--- src/rtl/x_emac_pkg.sv ---
// rtl/x_emac_pkg.sv - shared MIIM constants and FSM state type
package x_emac_pkg;

    localparam logic [1:0] MIIM_OP_WR = 2'b01;
    localparam logic [1:0] MIIM_OP_RD = 2'b10;

    localparam logic [1:0] ST           = 2'b01;
    localparam logic [1:0] TA_WR        = 2'b10;
    localparam int         PREAMBLE_LEN = 32;

    typedef enum logic [1:0] {
        MIIM_IDLE,
        MIIM_SHIFT_LO,
        MIIM_SHIFT_HI,
        MIIM_DONE
    } miim_state_t;

    function automatic logic miim_op_legal(input logic [1:0] op);
        return (op == MIIM_OP_WR) || (op == MIIM_OP_RD);
    endfunction

endpackage

--- src/rtl/x_emac_mdc_gen.sv ---
// rtl/x_emac_mdc_gen.sv - MDC divider producing phase-end ticks and the MDC level
module x_emac_mdc_gen #(
    parameter int CLK_DIV = 10
) (
    input  logic clk,
    input  logic rst,
    input  logic en,
    output logic fall_tick,
    output logic rise_tick,
    output logic mdc
);

    localparam int             DW     = $clog2(CLK_DIV);
    localparam logic [DW-1:0]  RELOAD = DW'(CLK_DIV - 1);

    logic [DW-1:0] cnt;
    logic          terminal;

    // Ticks flag the last cycle of a phase, so the FSM moves on the same edge MDC toggles.
    assign terminal  = en && (cnt == '0);
    assign rise_tick = terminal && !mdc;
    assign fall_tick = terminal && mdc;

    always_ff @(posedge clk or posedge rst) begin
        if (rst) begin
            cnt <= RELOAD;
            mdc <= 1'b0;
        end else if (!en) begin
            cnt <= RELOAD;
            mdc <= 1'b0;
        end else if (cnt == '0) begin
            cnt <= RELOAD;
            mdc <= !mdc;
        end else begin
            cnt <= cnt - 1'b1;
        end
    end

endmodule

--- src/rtl/x_emac_miim_host.sv ---
// rtl/x_emac_miim_host.sv - multi-channel clause 22 MIIM host controller
module x_emac_miim_host
    import x_emac_pkg::*;
#(
    parameter int NUM_EMAC    = 2,
    parameter int CLK_DIV     = 10,
    parameter int PREAMBLE_EN = 1,
    localparam int SELW = (NUM_EMAC > 1) ? $clog2(NUM_EMAC) : 1
) (
    input  logic                HOSTCLK,
    input  logic                RESET,
    input  logic                HOSTREQ,
    input  logic                HOSTMIIMSEL,
    input  logic [SELW-1:0]     HOSTEMACSEL,
    input  logic [1:0]          HOSTOPCODE,
    input  logic [9:0]          HOSTADDR,
    input  logic [15:0]         HOSTWRDATA,
    output logic [15:0]         HOSTRDDATA,
    output logic                HOSTMIIMRDY,
    output logic                HOSTMIIMERR,
    output logic [NUM_EMAC-1:0] EMACPHYMCLKOUT,
    output logic [NUM_EMAC-1:0] EMACPHYMDOUT,
    output logic [NUM_EMAC-1:0] EMACPHYMDTRI,
    input  logic [NUM_EMAC-1:0] PHYEMACMDIN
);

    localparam int         NBITS   = (PREAMBLE_EN != 0) ? 64 : 32;
    localparam logic [5:0] REL_CNT = 6'd17;

    miim_state_t         state;
    logic [5:0]          bit_cnt;
    logic [5:0]          next_cnt;
    logic [63:0]         frame;
    logic [63:0]         frame_next;
    logic [31:0]         body;
    logic [15:0]         rd_shift;
    logic                is_rd;
    logic                req_rd;
    logic                legal;
    logic                mdin_sel;
    logic [NUM_EMAC-1:0] ch_oh;
    logic [NUM_EMAC-1:0] oh_next;
    logic [NUM_EMAC-1:0] md_out;
    logic [NUM_EMAC-1:0] md_tri;
    logic                fall_tick;
    logic                rise_tick;
    logic                mdc;
    logic                shifting;

    always_comb begin
        oh_next = '0;
        for (int i = 0; i < NUM_EMAC; i++) begin
            oh_next[i] = (int'(HOSTEMACSEL) == i);
        end
    end

    assign req_rd   = (HOSTOPCODE == MIIM_OP_RD);
    assign legal    = miim_op_legal(HOSTOPCODE) && (int'(HOSTEMACSEL) < NUM_EMAC);
    // Released read bits are loaded as ones; MDTRI hides them from the line anyway.
    assign body     = {ST, HOSTOPCODE, HOSTADDR, req_rd ? 2'b11 : TA_WR,
                       req_rd ? 16'hFFFF : HOSTWRDATA};
    assign frame_next = (PREAMBLE_EN != 0) ? {{PREAMBLE_LEN{1'b1}}, body}
                                           : {body, {PREAMBLE_LEN{1'b1}}};
    assign next_cnt = bit_cnt - 6'd1;
    assign mdin_sel = |(PHYEMACMDIN & ch_oh);
    assign shifting = (state == MIIM_SHIFT_LO) || (state == MIIM_SHIFT_HI);

    x_emac_mdc_gen #(
        .CLK_DIV(CLK_DIV)
    ) u_mdc_gen (
        .clk      (HOSTCLK),
        .rst      (RESET),
        .en       (shifting),
        .fall_tick(fall_tick),
        .rise_tick(rise_tick),
        .mdc      (mdc)
    );

    always_ff @(posedge HOSTCLK or posedge RESET) begin
        if (RESET) begin
            state       <= MIIM_IDLE;
            bit_cnt     <= '0;
            frame       <= '0;
            rd_shift    <= '0;
            is_rd       <= 1'b0;
            ch_oh       <= '0;
            md_out      <= '1;
            md_tri      <= '1;
            HOSTRDDATA  <= '0;
            HOSTMIIMRDY <= 1'b1;
            HOSTMIIMERR <= 1'b0;
        end else begin
            HOSTMIIMERR <= 1'b0;
            case (state)
                MIIM_IDLE: begin
                    if (HOSTREQ && HOSTMIIMSEL) begin
                        if (legal) begin
                            state       <= MIIM_SHIFT_LO;
                            HOSTMIIMRDY <= 1'b0;
                            ch_oh       <= oh_next;
                            is_rd       <= req_rd;
                            bit_cnt     <= 6'(NBITS - 1);
                            frame       <= {frame_next[62:0], 1'b1};
                            md_out      <= ~oh_next | {NUM_EMAC{frame_next[63]}};
                            md_tri      <= ~oh_next;
                        end else begin
                            HOSTMIIMERR <= 1'b1;
                        end
                    end
                end
                MIIM_SHIFT_LO: begin
                    if (rise_tick) begin
                        state    <= MIIM_SHIFT_HI;
                        rd_shift <= {rd_shift[14:0], mdin_sel};
                    end
                end
                MIIM_SHIFT_HI: begin
                    if (fall_tick) begin
                        if (bit_cnt == '0) begin
                            state  <= MIIM_DONE;
                            md_out <= '1;
                            md_tri <= '1;
                        end else begin
                            state   <= MIIM_SHIFT_LO;
                            bit_cnt <= next_cnt;
                            frame   <= {frame[62:0], 1'b1};
                            md_out  <= ~ch_oh | {NUM_EMAC{frame[63]}};
                            // Reads hand the line to the PHY from the first TA bit onward.
                            md_tri  <= ~ch_oh | {NUM_EMAC{is_rd && (next_cnt <= REL_CNT)}};
                        end
                    end
                end
                MIIM_DONE: begin
                    state       <= MIIM_IDLE;
                    HOSTMIIMRDY <= 1'b1;
                    ch_oh       <= '0;
                    if (is_rd) begin
                        HOSTRDDATA <= rd_shift;
                    end
                end
                default: state <= MIIM_IDLE;
            endcase
        end
    end

    assign EMACPHYMCLKOUT = ch_oh & {NUM_EMAC{mdc}};
    assign EMACPHYMDOUT   = md_out;
    assign EMACPHYMDTRI   = md_tri;

endmodule

--- config.mk ---
export PLATFORM = asap7
export DESIGN_NAME = x_emac_miim_host
export DESIGN_NICKNAME = d
export VERILOG_FILES = /design/src/rtl/x_emac_pkg.sv /design/src/rtl/x_emac_mdc_gen.sv /design/src/rtl/x_emac_miim_host.sv
export SDC_FILE = /design/constraint.sdc
export NUM_CORES = 1
export LEC_CHECK = 0
export BUFFER_PORTS_ARGS = -buffer_cell BUFx2_ASAP7_75t_R
export CAP_MARGIN = 30
export CORE_UTILIZATION = 25
export CORNER = TC
export CTS_BUF_LIST = BUFx8_ASAP7_75t_R
export CTS_CLUSTER_DIAMETER = 15
export DETAILED_ROUTE_END_ITERATION = 16
export GPL_TIMING_DRIVEN = 0
export HOLD_SLACK_MARGIN = 15.0
export PLACE_DENSITY_LB_ADDON = 0.05
export SLEW_MARGIN = 40
export SYNTH_ARGS = -nofsm -noshare
export SYNTH_HDL_FRONTEND = slang
export SYNTH_SLANG_ARGS = --single-unit
--- constraint.sdc ---
# times in ps, capacitances in fF
create_clock -name HOSTCLK -period 541 [get_ports HOSTCLK]
set_input_delay 108.2 -clock HOSTCLK [delete_from_list [all_inputs] [get_ports HOSTCLK]]
set_output_delay 108.2 -clock HOSTCLK [all_outputs]
set_load 1 [all_outputs]
==> results of run 1 <==
==> state kept, by name (all words and copies together) (netlist names), 2 cells and up <==
| register | cells |
|---|---|
| frame | 64 |
| HOSTRDDATA | 16 |
| rd_shift | 16 |
| bit_cnt | 6 |
| u_mdc_gen.cnt | 4 |
| EMACPHYMDOUT | 2 |
| EMACPHYMDTRI | 2 |
| ch_oh | 2 |
| state | 2 |
==> logic make-up after synthesis <==
logic type,Yosys count,synth area share (%)
XOR/XNOR,4,0.789
AND/OR/NAND/NOR,141,15.8
flip-flops,118,55.0
buffers and inverters,88,6.29
AO/OA/AOI/OAI,164,22.0
other,1,0.0538
==> routing by layer <==
metal,routed length (um),share of wire (%)
M2,741,44
M3,803,47
M4,98,5.8
M5,60,3.5
M6,0,0
M7,0,0
==> synthesized netlist by cell type <==
cell type                count  area (um2)
AND4x1_ASAP7_75t_R           2       0.204
OR5x1_ASAP7_75t_R            2       0.233
XNOR2x2_ASAP7_75t_R          3       0.481
OA21x2_ASAP7_75t_R          34        3.47
AND2x2_ASAP7_75t_R          24        2.10
XOR2x2_ASAP7_75t_R           1       0.160
OR2x2_ASAP7_75t_R            2       0.175
BUFx6f_ASAP7_75t_R           4       0.583
AO221x1_ASAP7_75t_R          2       0.292
AO21x2_ASAP7_75t_R           9       0.919
BUFx2_ASAP7_75t_R           22        1.60
NOR2x1_ASAP7_75t_R           6       0.525
BUFx3_ASAP7_75t_R            5       0.437
NAND3x2_ASAP7_75t_R          1       0.292
AO21x1_ASAP7_75t_R          22        1.92
OR3x1_ASAP7_75t_R           22        1.92
NAND2x1_ASAP7_75t_R         39        3.41
OAI21x1_ASAP7_75t_R          1       0.117
TIEHIx1_ASAP7_75t_R          1      0.0437
AND3x1_ASAP7_75t_R          37        3.24
INVx1_ASAP7_75t_R           57        2.49
DFFASRHQNx1_ASAP7_75t_R    118        44.7
NAND3x1_ASAP7_75t_R          2       0.321
OR4x1_ASAP7_75t_R            3       0.306
OA211x2_ASAP7_75t_R         34        3.97
AOI21x1_ASAP7_75t_R         62        7.23
AND4x2_ASAP7_75t_R           1       0.117
==> layout make-up <==
| class | count | area [um2] | area share (%) |
|---|---|---|---|
| Tie cell | 118 | 5.16 | 5.17 |
| Tap cell | 132 | 3.85 | 3.86 |
| Buffer | 31 | 2.62 | 2.63 |
| Multi-Input combinational cell | 309 | 31.4 | 31.5 |
| Timing Repair Buffer | 60 | 5.10 | 5.11 |
| Sequential cell | 118 | 44.7 | 44.8 |
| Clock inverter | 10 | 0.656 | 0.658 |
| Clock buffer | 21 | 3.67 | 3.68 |
| Inverter | 57 | 2.57 | 2.57 |
==> worst max-delay path: stages (launching register included) <==
cell,delay [ps]
DFFASRHQNx1_ASAP7_75t_R,77
AND4x2_ASAP7_75t_R,36
OA211x2_ASAP7_75t_R,45
OR2x2_ASAP7_75t_R,29
NAND3x2_ASAP7_75t_R,33
BUFx2_ASAP7_75t_R,44
AO21x2_ASAP7_75t_R,29
==> where the power goes <==
| part | total [mW] | switching, mW | internal (mW) | leakage (nW) |
|---|---|---|---|---|
| clock | 0.239 | 0.103 | 0.136 | 5.65 |
| combinational | 0.459 | 0.246 | 0.213 | 49.8 |
| sequential | 0.415 | 0.0581 | 0.357 | 21.2 |
| total | 1.11 | 0.407 | 0.706 | 76.6 |
==> per-stage QoR <==
step | util [%] | instances | power [mW] | setup WS, ps | cell area (um2)
detailed placement | 29.8 | 825 | 0.886 | 178 | 95.4
finish | 31.1 | 856 | 1.11 | 227 | 99.8
CTS | 31.1 | 856 | 1.13 | 225 | 99.8
global route | 31.1 | 856 | 1.16 | 215 | 99.8
floorplan | - | 633 | 0.792 | 202 | 86.4
global placement | 29.5 | 823 | 0.881 | 94.3 | 94.5
==> worst min-delay path by stage <==
stage,from,end,slack (ps),depth (start not counted)
floorplan,frame[19],frame[19],55,1
global placement,frame[25],frame[25],56,1
detailed placement,frame[25],frame[25],57,1
CTS,RESET,frame[10],56,2
global route,RESET,frame[10],56,2
finish,frame[60],frame[60],56,1
==> flow_summary.yaml, run 1 <==
setup_path:
  rr_endpoint: "frame[12]"
  worst_setup_path_startpoint: "u_mdc_gen.cnt[0]"
  crit_path_max_fanout: 10
  worst_setup_path_endpoint: "frame[12]"
  timing_worst_setup_path_type: "reg -> reg"
  setup.reg_to_reg.worst_slack_ps: 227
  worst_setup_path_end_kind: "register"
  worstPathRequired_ps: 585
  worstSetupStartpointType: "register"
  reg2reg_depth: 6
  rr_startpoint: "u_mdc_gen.cnt[0]"
  cp_data_arrival_time_ps: 358
synth:
  avgSynthCellArea_um2: 0.158
  post_synthesis_register_bit_count: 118
  synthesis.yosys.warnings: 1
  netlist_instances: 516
  synth_seq_area_share_pct: 55.0
  mapped_cell_area_um2: 81.3
  netlist-cell-type-count: 27
floorplan:
  floorplan.die.width_um: 20.0
  floorplan.initialDensity_pct: 25.4
  die-height_um: 20.0
  die_area_um2: 401
  io-pin-count: 59
  placement_rows: 66
  floorplan.core_area_um2: 320
min_path:
  timing.hold.worst.class: "reg -> reg"
flow_run:
  drv_cap: 0
route:
  wirelength_um: 1700
  first_pass_detailed_route_iteration_total: 4
  drt_iter0_markers: 141
  route.detailed.wl_per_inst_um: 1.99
  drc: 0
  routed_via_density: 6.28
  vias: 5372
  detail-route-antenna-nets: 0
sta:
  clock_skew_ps: 4.70
  worst_slew_pin_slew_ps: 96.8
  fmaxAchievable_mhz: 3180
  rsz_0062_raised_after_global_routing: "no"
  layout_min_cycle_time_ps: 314
  setup_tns_ps: 0
  timing_max_transition_violations_final: 0
  timing.final.crit_share_pct: 58.1
  worst_slew_margin_rel_pct: 69.8
  final-setup-viol-count: 0
  hold_slack_ps: 56.2
  finalHoldViolations: 0
layout:
  antenna_cells_inserted: 0
  nNetsFinal: 747
  layout-drive-gt1-share_pct: 31.9
  layout_common_cells: "DFFASRHQNx1_ASAP7_75t_R (118), TIEHIx1_ASAP7_75t_R (118), BUFx2_ASAP7_75t_R (80)"
  area_growth_syn_to_layout_pct: 22.7
  nFillCells: 1520
cts:
  post_cts.repair.setup_buffers: 0
  postCtsHoldBufs: 0
  cts_inserted_buffers: 17
  cts_tree: "built"
  cts.clk_slew.worst_paths_ps: 14
  clk-insertion-delay-late_ps: 63
  clkSinkCount: 118
  clock_tree.htree_level_count: 4
  root_buffer_master: "BUFx8_ASAP7_75t_R"
  cts.repair.resized: 0
  largest_buffer_count_on_any_clock_path: 2
grt:
  global_route.peak_usage_layer: "M2"
  grt_first_pass_wirelength_um: 2700
  first_global_vias: 5138
  grt_max_degree: 46
  grt_util_m3_pct: 10.1
  grt_remaining_overflow: 0
  gr-usage-all-layers_pct: 5.34
  grt_use_m2_pct: 12.3
  globalRoutem4Util_pct: 2.06
pwr:
  p_leak_nw: 76.6
  p_per_area_nw_per_um2: 11200
  vdd_ir_drop_max_mv: 2.08
placed_design:
  placement.io_buffers: 58
  dp.final_hpwl_um: 1230
  gp_congestion: 0.506
run_status:
  status: "finished, final reports clean"
No activity file was read; power rests on OpenSTA's default activity.
==> run 2: changes to the inputs <==
ABC_AREA = 1   (was not set)
clock period = 260 ps   (was 541 ps; I/O delays follow)
==> flow_summary.yaml, run 2 <==
setup_path:
  worst_setup_path_end_kind: "register"
  crit_path_max_fanout: 10
  rr_endpoint: "frame[57]"
  setup.reg_to_reg.worst_slack_ps: -18
  rr_startpoint: "u_mdc_gen.cnt[0]"
  worst_setup_path_startpoint: "u_mdc_gen.cnt[0]"
  timing_worst_setup_path_type: "reg -> reg"
  worst_setup_path_endpoint: "frame[57]"
  worstPathRequired_ps: 317
  cp_data_arrival_time_ps: 335
  worstSetupStartpointType: "register"
  reg2reg_depth: 9
floorplan:
  floorplan.core_area_um2: 402
  die-height_um: 22.2
  placement_rows: 74
  die_area_um2: 493
  floorplan.die.width_um: 22.2
  io-pin-count: 59
  floorplan.initialDensity_pct: 25.3
layout:
  largestRegisters: "frame x64, HOSTRDDATA x16, rd_shift x16"
  layout_common_cells: "INVx1_ASAP7_75t_R (134), DFFASRHQNx1_ASAP7_75t_R (118), TIEHIx1_ASAP7_75t_R (118)"
  finish.instance_area_um2: 133
  antenna_cells_inserted: 0
  largest_register_ffs: 64
  nNetsFinal: 1021
  nFillCells: 2046
  area_growth_syn_to_layout_pct: 30.6
  layout-drive-gt1-share_pct: 23.3
  registers.top_by_ff_count: "frame"
  mostFrequentLayoutCell: "INVx1_ASAP7_75t_R"
synth:
  synth_async_sr_flop_share_pct: 100
  post_synthesis_register_bit_count: 118
  synthesis.yosys.warnings: 1
  ys_top_cells_by_area: "DFFASRHQNx1_ASAP7_75t_R (44%), NAND3x1_ASAP7_75t_R (11%), NAND2x1_ASAP7_75t_R (11%)"
  avgSynthCellArea_um2: 0.139
  netlist_instances: 736
  synthMostInstantiatedCell: "INVx1_ASAP7_75t_R"
  synth_largest_area_cell: "DFFASRHQNx1_ASAP7_75t_R"
  synth.cells.most_frequent: "INVx1_ASAP7_75t_R (133), NAND2x1_ASAP7_75t_R (126), DFFASRHQNx1_ASAP7_75t_R (118), OAI21x1_ASAP7_75t_R (76), NAND3x1_ASAP7_75t_R (70)"
  synth.top_cell.area_share_pct: 43.9
  mapped_cell_area_um2: 102
  netlist-cell-type-count: 29
  synth_seq_area_share_pct: 43.9
  dominantRegCellSynth: "DFFASRHQNx1_ASAP7_75t_R"
run_status:
  status: "finished with violations"
  failed_checks: "negative setup slack"
placed_design:
  gp_congestion: 0.533
  dp.final_hpwl_um: 1600
  placement.io_buffers: 58
  detailed_place.area_um2: 117
  dp_slack_ps: -83.8
sta:
  clock_skew_ps: 4.64
  worst_slew_pin_slew_ps: 61.0
  rsz_0062_raised_after_global_routing: "yes"
  final-setup-viol-count: 74
  layout_min_cycle_time_ps: 278
  fmaxAchievable_mhz: 3590
  fin_worst_setup_slack_ps: -18.2
  worst_slew_margin_rel_pct: 80.9
  finalHoldViolations: 0
  timing_max_transition_violations_final: 0
  timing.final.crit_share_pct: 107
route:
  route.detailed.wl_per_inst_um: 2.09
  wirelength_um: 2400
  routed-wl-m4_um: 95
  drc: 0
  first_pass_detailed_route_iteration_total: 3
  detail-route-antenna-nets: 0
  detail_route.wirelength.m2_um: 1070
  routed_via_density: 6.04
  drt_iter0_markers: 110
  vias: 6926
  m3WireLength_um: 1190
cts:
  clkSinkCount: 118
  root_buffer_master: "BUFx8_ASAP7_75t_R"
  cts.clk_slew.worst_paths_ps: 15
  cts_tree: "built"
  clock_tree.htree_level_count: 4
  largest_buffer_count_on_any_clock_path: 2
  cts_inserted_buffers: 17
  clk-insertion-delay-late_ps: 65
pwr:
  vdd_ir_drop_max_mv: 6.10
  p_per_area_nw_per_um2: 26200
  p_leak_nw: 102
flow_run:
  drv_cap: 0
grt:
  grt_max_degree: 40
  gr-usage-all-layers_pct: 6.20
  grt_first_pass_wirelength_um: 3710
  grt_remaining_overflow: 0
  first_global_vias: 6590
min_path:
  timing.hold.worst.class: "in -> reg"
## run 2: power by group
group	switching (mW)	internal [mW]	total, mW
Sequential	0.162	0.888	1.05
Clock	0.223	0.260	0.483
Combinational	1.05	0.902	1.96
Total	1.44	2.05	3.49
## run 2: logic make-up after synthesis
group	synth area share, %
AND/OR/NAND/NOR	29.0
buffers and inverters	9.57
AO/OA/AOI/OAI	17.2
flip-flops	43.9
XOR/XNOR	0.315
other	0.0429
## run 2: layout make-up
cell class	instances	area (um2)	share of cell area [%]
Buffer	46	7.73	5.80
Clock buffer	19	3.32	2.50
Clock inverter	13	0.802	0.602
Inverter	136	6.20	4.65
Multi-Input combinational cell	434	48.5	36.4
Sequential cell	118	44.7	33.6
Tap cell	148	4.32	3.24
Tie cell	118	5.16	3.88
Timing Repair Buffer	115	12.4	9.30
## run 2: per-stage QoR
| step | utilization (%) | total power [mW] | setup TNS, ps | instances | hold WS [ps] |
|---|---|---|---|---|---|
| 6_report | 33.1 | 3.49 | -1007 | 1147 | 28.2 |
| 5_1_grt | 33.1 | 3.65 | -1782 | 1147 | 24.5 |
| 4_1_cts | 32.2 | 3.40 | -1138 | 1133 | 24.1 |
| 3_5_place_dp | 29.2 | 2.58 | -5543 | 1062 | 58.8 |
| 3_3_place_gp | 28.9 | 2.58 | -5983 | 1059 | 58.3 |
| 2_1_floorplan | - | 2.34 | -2321 | 853 | 56.7 |
## run 2: layer usage
layer	vias up	GRT usage (%)	part of all wire [%]
M3	170	12.2	49
M4	44	1.57	4.0
M6	0	0	0
M5	0	1.65	1.9
M1	2689	-	-
M2	4023	14.8	45
M7	-	0	0
## run 2: worst min-delay path by stage
stage	startpoint	end	slack (ps)	cells after the start
after floorplan	frame[0]	frame[0]	57	1
after global placement	frame[0]	frame[0]	58	1
after detailed placement	frame[0]	frame[0]	59	1
after CTS	PHYEMACMDIN[0]	rd_shift[0]	24	3
after global routing	PHYEMACMDIN[0]	rd_shift[0]	24	3
final	PHYEMACMDIN[0]	rd_shift[0]	28	3
## run 2: worst max-delay path, cell delays in order (launching register included)
cell	delay (ps)
DFFASRHQNx1_ASAP7_75t_R	63
NAND2x1_ASAP7_75t_R	25
NOR3x1_ASAP7_75t_R	21
BUFx3_ASAP7_75t_R	28
AOI21x1_ASAP7_75t_R	24
NOR3x2_ASAP7_75t_R	20
BUFx6f_ASAP7_75t_R	25
BUFx12f_ASAP7_75t_R	28
NAND3x1_ASAP7_75t_R	16
NAND2x1_ASAP7_75t_R	11
## run 2: timing repair
action	4_1_cts	5_1_grt
resized for setup	103	37
endpoints found under the setup margin	92	93
hold buffers	3	0
pin swaps	12	29
gates cloned	6	2
setup buffers	30	13
endpoints found under the hold margin	25	0
==> run 3: changes to the inputs <==
CORE_UTILIZATION = 50   (was 25)
TNS_END_PERCENT = 5   (was not set)
==> flow_summary.yaml, run 3 (synthesis gave the netlist of run 2 again) <==
setup_path:
  worst_setup_path_end_kind: "register"
  worstSetupStartpointType: "register"
  setup.reg_to_reg.worst_slack_ps: -19
  cp_data_arrival_time_ps: 333
  worstPathRequired_ps: 314
  timing_worst_setup_path_type: "reg -> reg"
  crit_path_max_fanout: 10
sta:
  worst_slew_margin_rel_pct: 77.7
  rsz_0062_raised_after_global_routing: "yes"
  fin_worst_setup_slack_ps: -18.9
  clock_skew_ps: 3.86
  layout_min_cycle_time_ps: 279
  worst_slew_pin_slew_ps: 71.4
  final-setup-viol-count: 91
  timing.final.crit_share_pct: 107
  timing_max_transition_violations_final: 0
  fmaxAchievable_mhz: 3590
  finalHoldViolations: 0
  setup_tns_ps: -1251
min_path:
  timing.hold.worst.class: "in -> async"
pwr:
  p_leak_nw: 97.3
  vdd_ir_drop_max_mv: 7.51
  total_power_mw: 3.31
  p_per_area_nw_per_um2: 25700
layout:
  largestRegisters: "frame x64, HOSTRDDATA x16, rd_shift x16"
  nNetsFinal: 1009
  registers.top_by_ff_count: "frame"
  antenna_cells_inserted: 0
  nFillCells: 1055
  largest_register_ffs: 64
  area_growth_syn_to_layout_pct: 26.4
  post_layout_nonfiller_instances: 1091
  fin_util_pct: 64.6
  mostFrequentLayoutCell: "INVx1_ASAP7_75t_R"
  layout-drive-gt1-share_pct: 21.7
  layout_common_cells: "INVx1_ASAP7_75t_R (131), NAND2x1_ASAP7_75t_R (125), DFFASRHQNx1_ASAP7_75t_R (118), TIEHIx1_ASAP7_75t_R (118), OAI21x1_ASAP7_75t_R (76)"
cts:
  cts.clk_slew.worst_paths_ps: 16
  largest_buffer_count_on_any_clock_path: 2
  clk-insertion-delay-late_ps: 62
  cts_tree: "built"
  root_buffer_master: "BUFx8_ASAP7_75t_R"
  clkSinkCount: 118
  cts_inserted_buffers: 17
  clock_tree.htree_level_count: 4
placed_design:
  gp_congestion: 0.542
  placement.io_buffers: 58
  dp.final_hpwl_um: 1370
  place_inst: 1017
floorplan:
  floorplan.initialDensity_pct: 51.1
  io-pin-count: 59
  floorplan.die.width_um: 16.3
  placement_rows: 52
  die_area_um2: 265
  floorplan.core_area_um2: 199
  die-height_um: 16.3
route:
  drc: 0
  drt_iter0_markers: 155
  routed_via_density: 6.34
  route.detailed.wl_per_inst_um: 1.81
  detail-route-antenna-nets: 0
  wirelength_um: 1970
  first_pass_detailed_route_iteration_total: 4
  vias: 6919
grt:
  grt_remaining_overflow: 0
  gr-usage-all-layers_pct: 9.49
  grt_first_pass_wirelength_um: 3240
  first_global_vias: 6666
  grt_max_degree: 45
run_status:
  status: "finished with violations"
  failed_checks: "negative setup slack"
flow_run:
  drv_cap: 0
## run 3: cell types whose count changed in the layout (fill, tap and decap cells not counted), sizes merged
cell | previous run | this run
INV | 149 | 147
BUF | 180 | 169
CKINVDC | 0 | 1
## run 3: layout make-up
| class | count | area [um2] | area share (%) |
|---|---|---|---|
| clock buffer | 20 | 3.50 | 2.72 |
| clock inverter | 12 | 1.14 | 0.883 |
| timing repair buffer | 102 | 9.91 | 7.70 |
| tie | 118 | 5.16 | 4.01 |
| sequential | 118 | 44.7 | 34.7 |
| tap | 104 | 3.03 | 2.35 |
| buffer | 47 | 7.30 | 5.67 |
| inverter | 136 | 6.23 | 4.83 |
| multi-input combinational | 434 | 47.8 | 37.1 |
## run 3: metrics by stage
stage | hold slack (ps) | cell area, um2 | worst slack (ps)
after floorplan | 56.7 | 108 | -35.8
after detailed placement | 59.9 | 116 | -71.3
after CTS | 19.3 | 128 | -14.6
after global placement | 58.4 | 115 | -67.6
after global routing | 18.3 | 129 | -28.6
final | 21.0 | 129 | -18.9
## run 3: path summary, 6_finish.rpt
check / start / endpoint / cells after the start
worst min register to register: frame[0] / frame[0] / 1
worst max register to register: u_mdc_gen.cnt[0] / frame[29] / 9
min in group HOSTCLK: HOSTEMACSEL / ch_oh[0] / 3
worst max-delay path: u_mdc_gen.cnt[0] / frame[29] / 9
worst min-delay path: RESET / frame[42] / 3
max in group asynchronous: RESET / EMACPHYMDTRI[1] / 5
## run 3: per-layer routing
layer / vias to the layer above / wire (um) / track usage (%)
M1: 2664 / - / -
M2: 3879 / 783 / 22.2
M3: 337 / 997 / 19.3
M4: 39 / 152 / 2.74
M5: 0 / 40 / 2.07
M6: 0 / 0 / 0
M7: - / 0 / 0
## run 3: worst max-delay path, cell delays in order (launching register included)
cell and delay, ps:
DFFASRHQNx1_ASAP7_75t_R 65, NAND2x1_ASAP7_75t_R 27, NOR3x1_ASAP7_75t_R 22, BUFx3_ASAP7_75t_R 27, AOI21x1_ASAP7_75t_R 23, NOR3x2_ASAP7_75t_R 24
BUFx6f_ASAP7_75t_R 27, BUFx12f_ASAP7_75t_R 24, NAND3x1_ASAP7_75t_R 16, NAND2x1_ASAP7_75t_R 11
## run 3: where the power goes
group	internal (mW)	switching (mW)	leakage, nW	total [mW]
registers	0.888	0.167	20.1	1.05
clock network	0.278	0.228	5.79	0.506
logic	0.758	0.992	71.4	1.75
## run 3: repair_timing
| item | 4_1_cts | 5_1_grt |
|---|---|---|
| pin swaps | 16 | 13 |
| gates cloned | 4 | 0 |
| resized for setup | 107 | 6 |
| setup buffers | 32 | 5 |
| endpoints found under the hold margin | 37 | 0 |
| endpoints found under the setup margin | 92 | 89 |
| hold buffers | 1 | 0 |
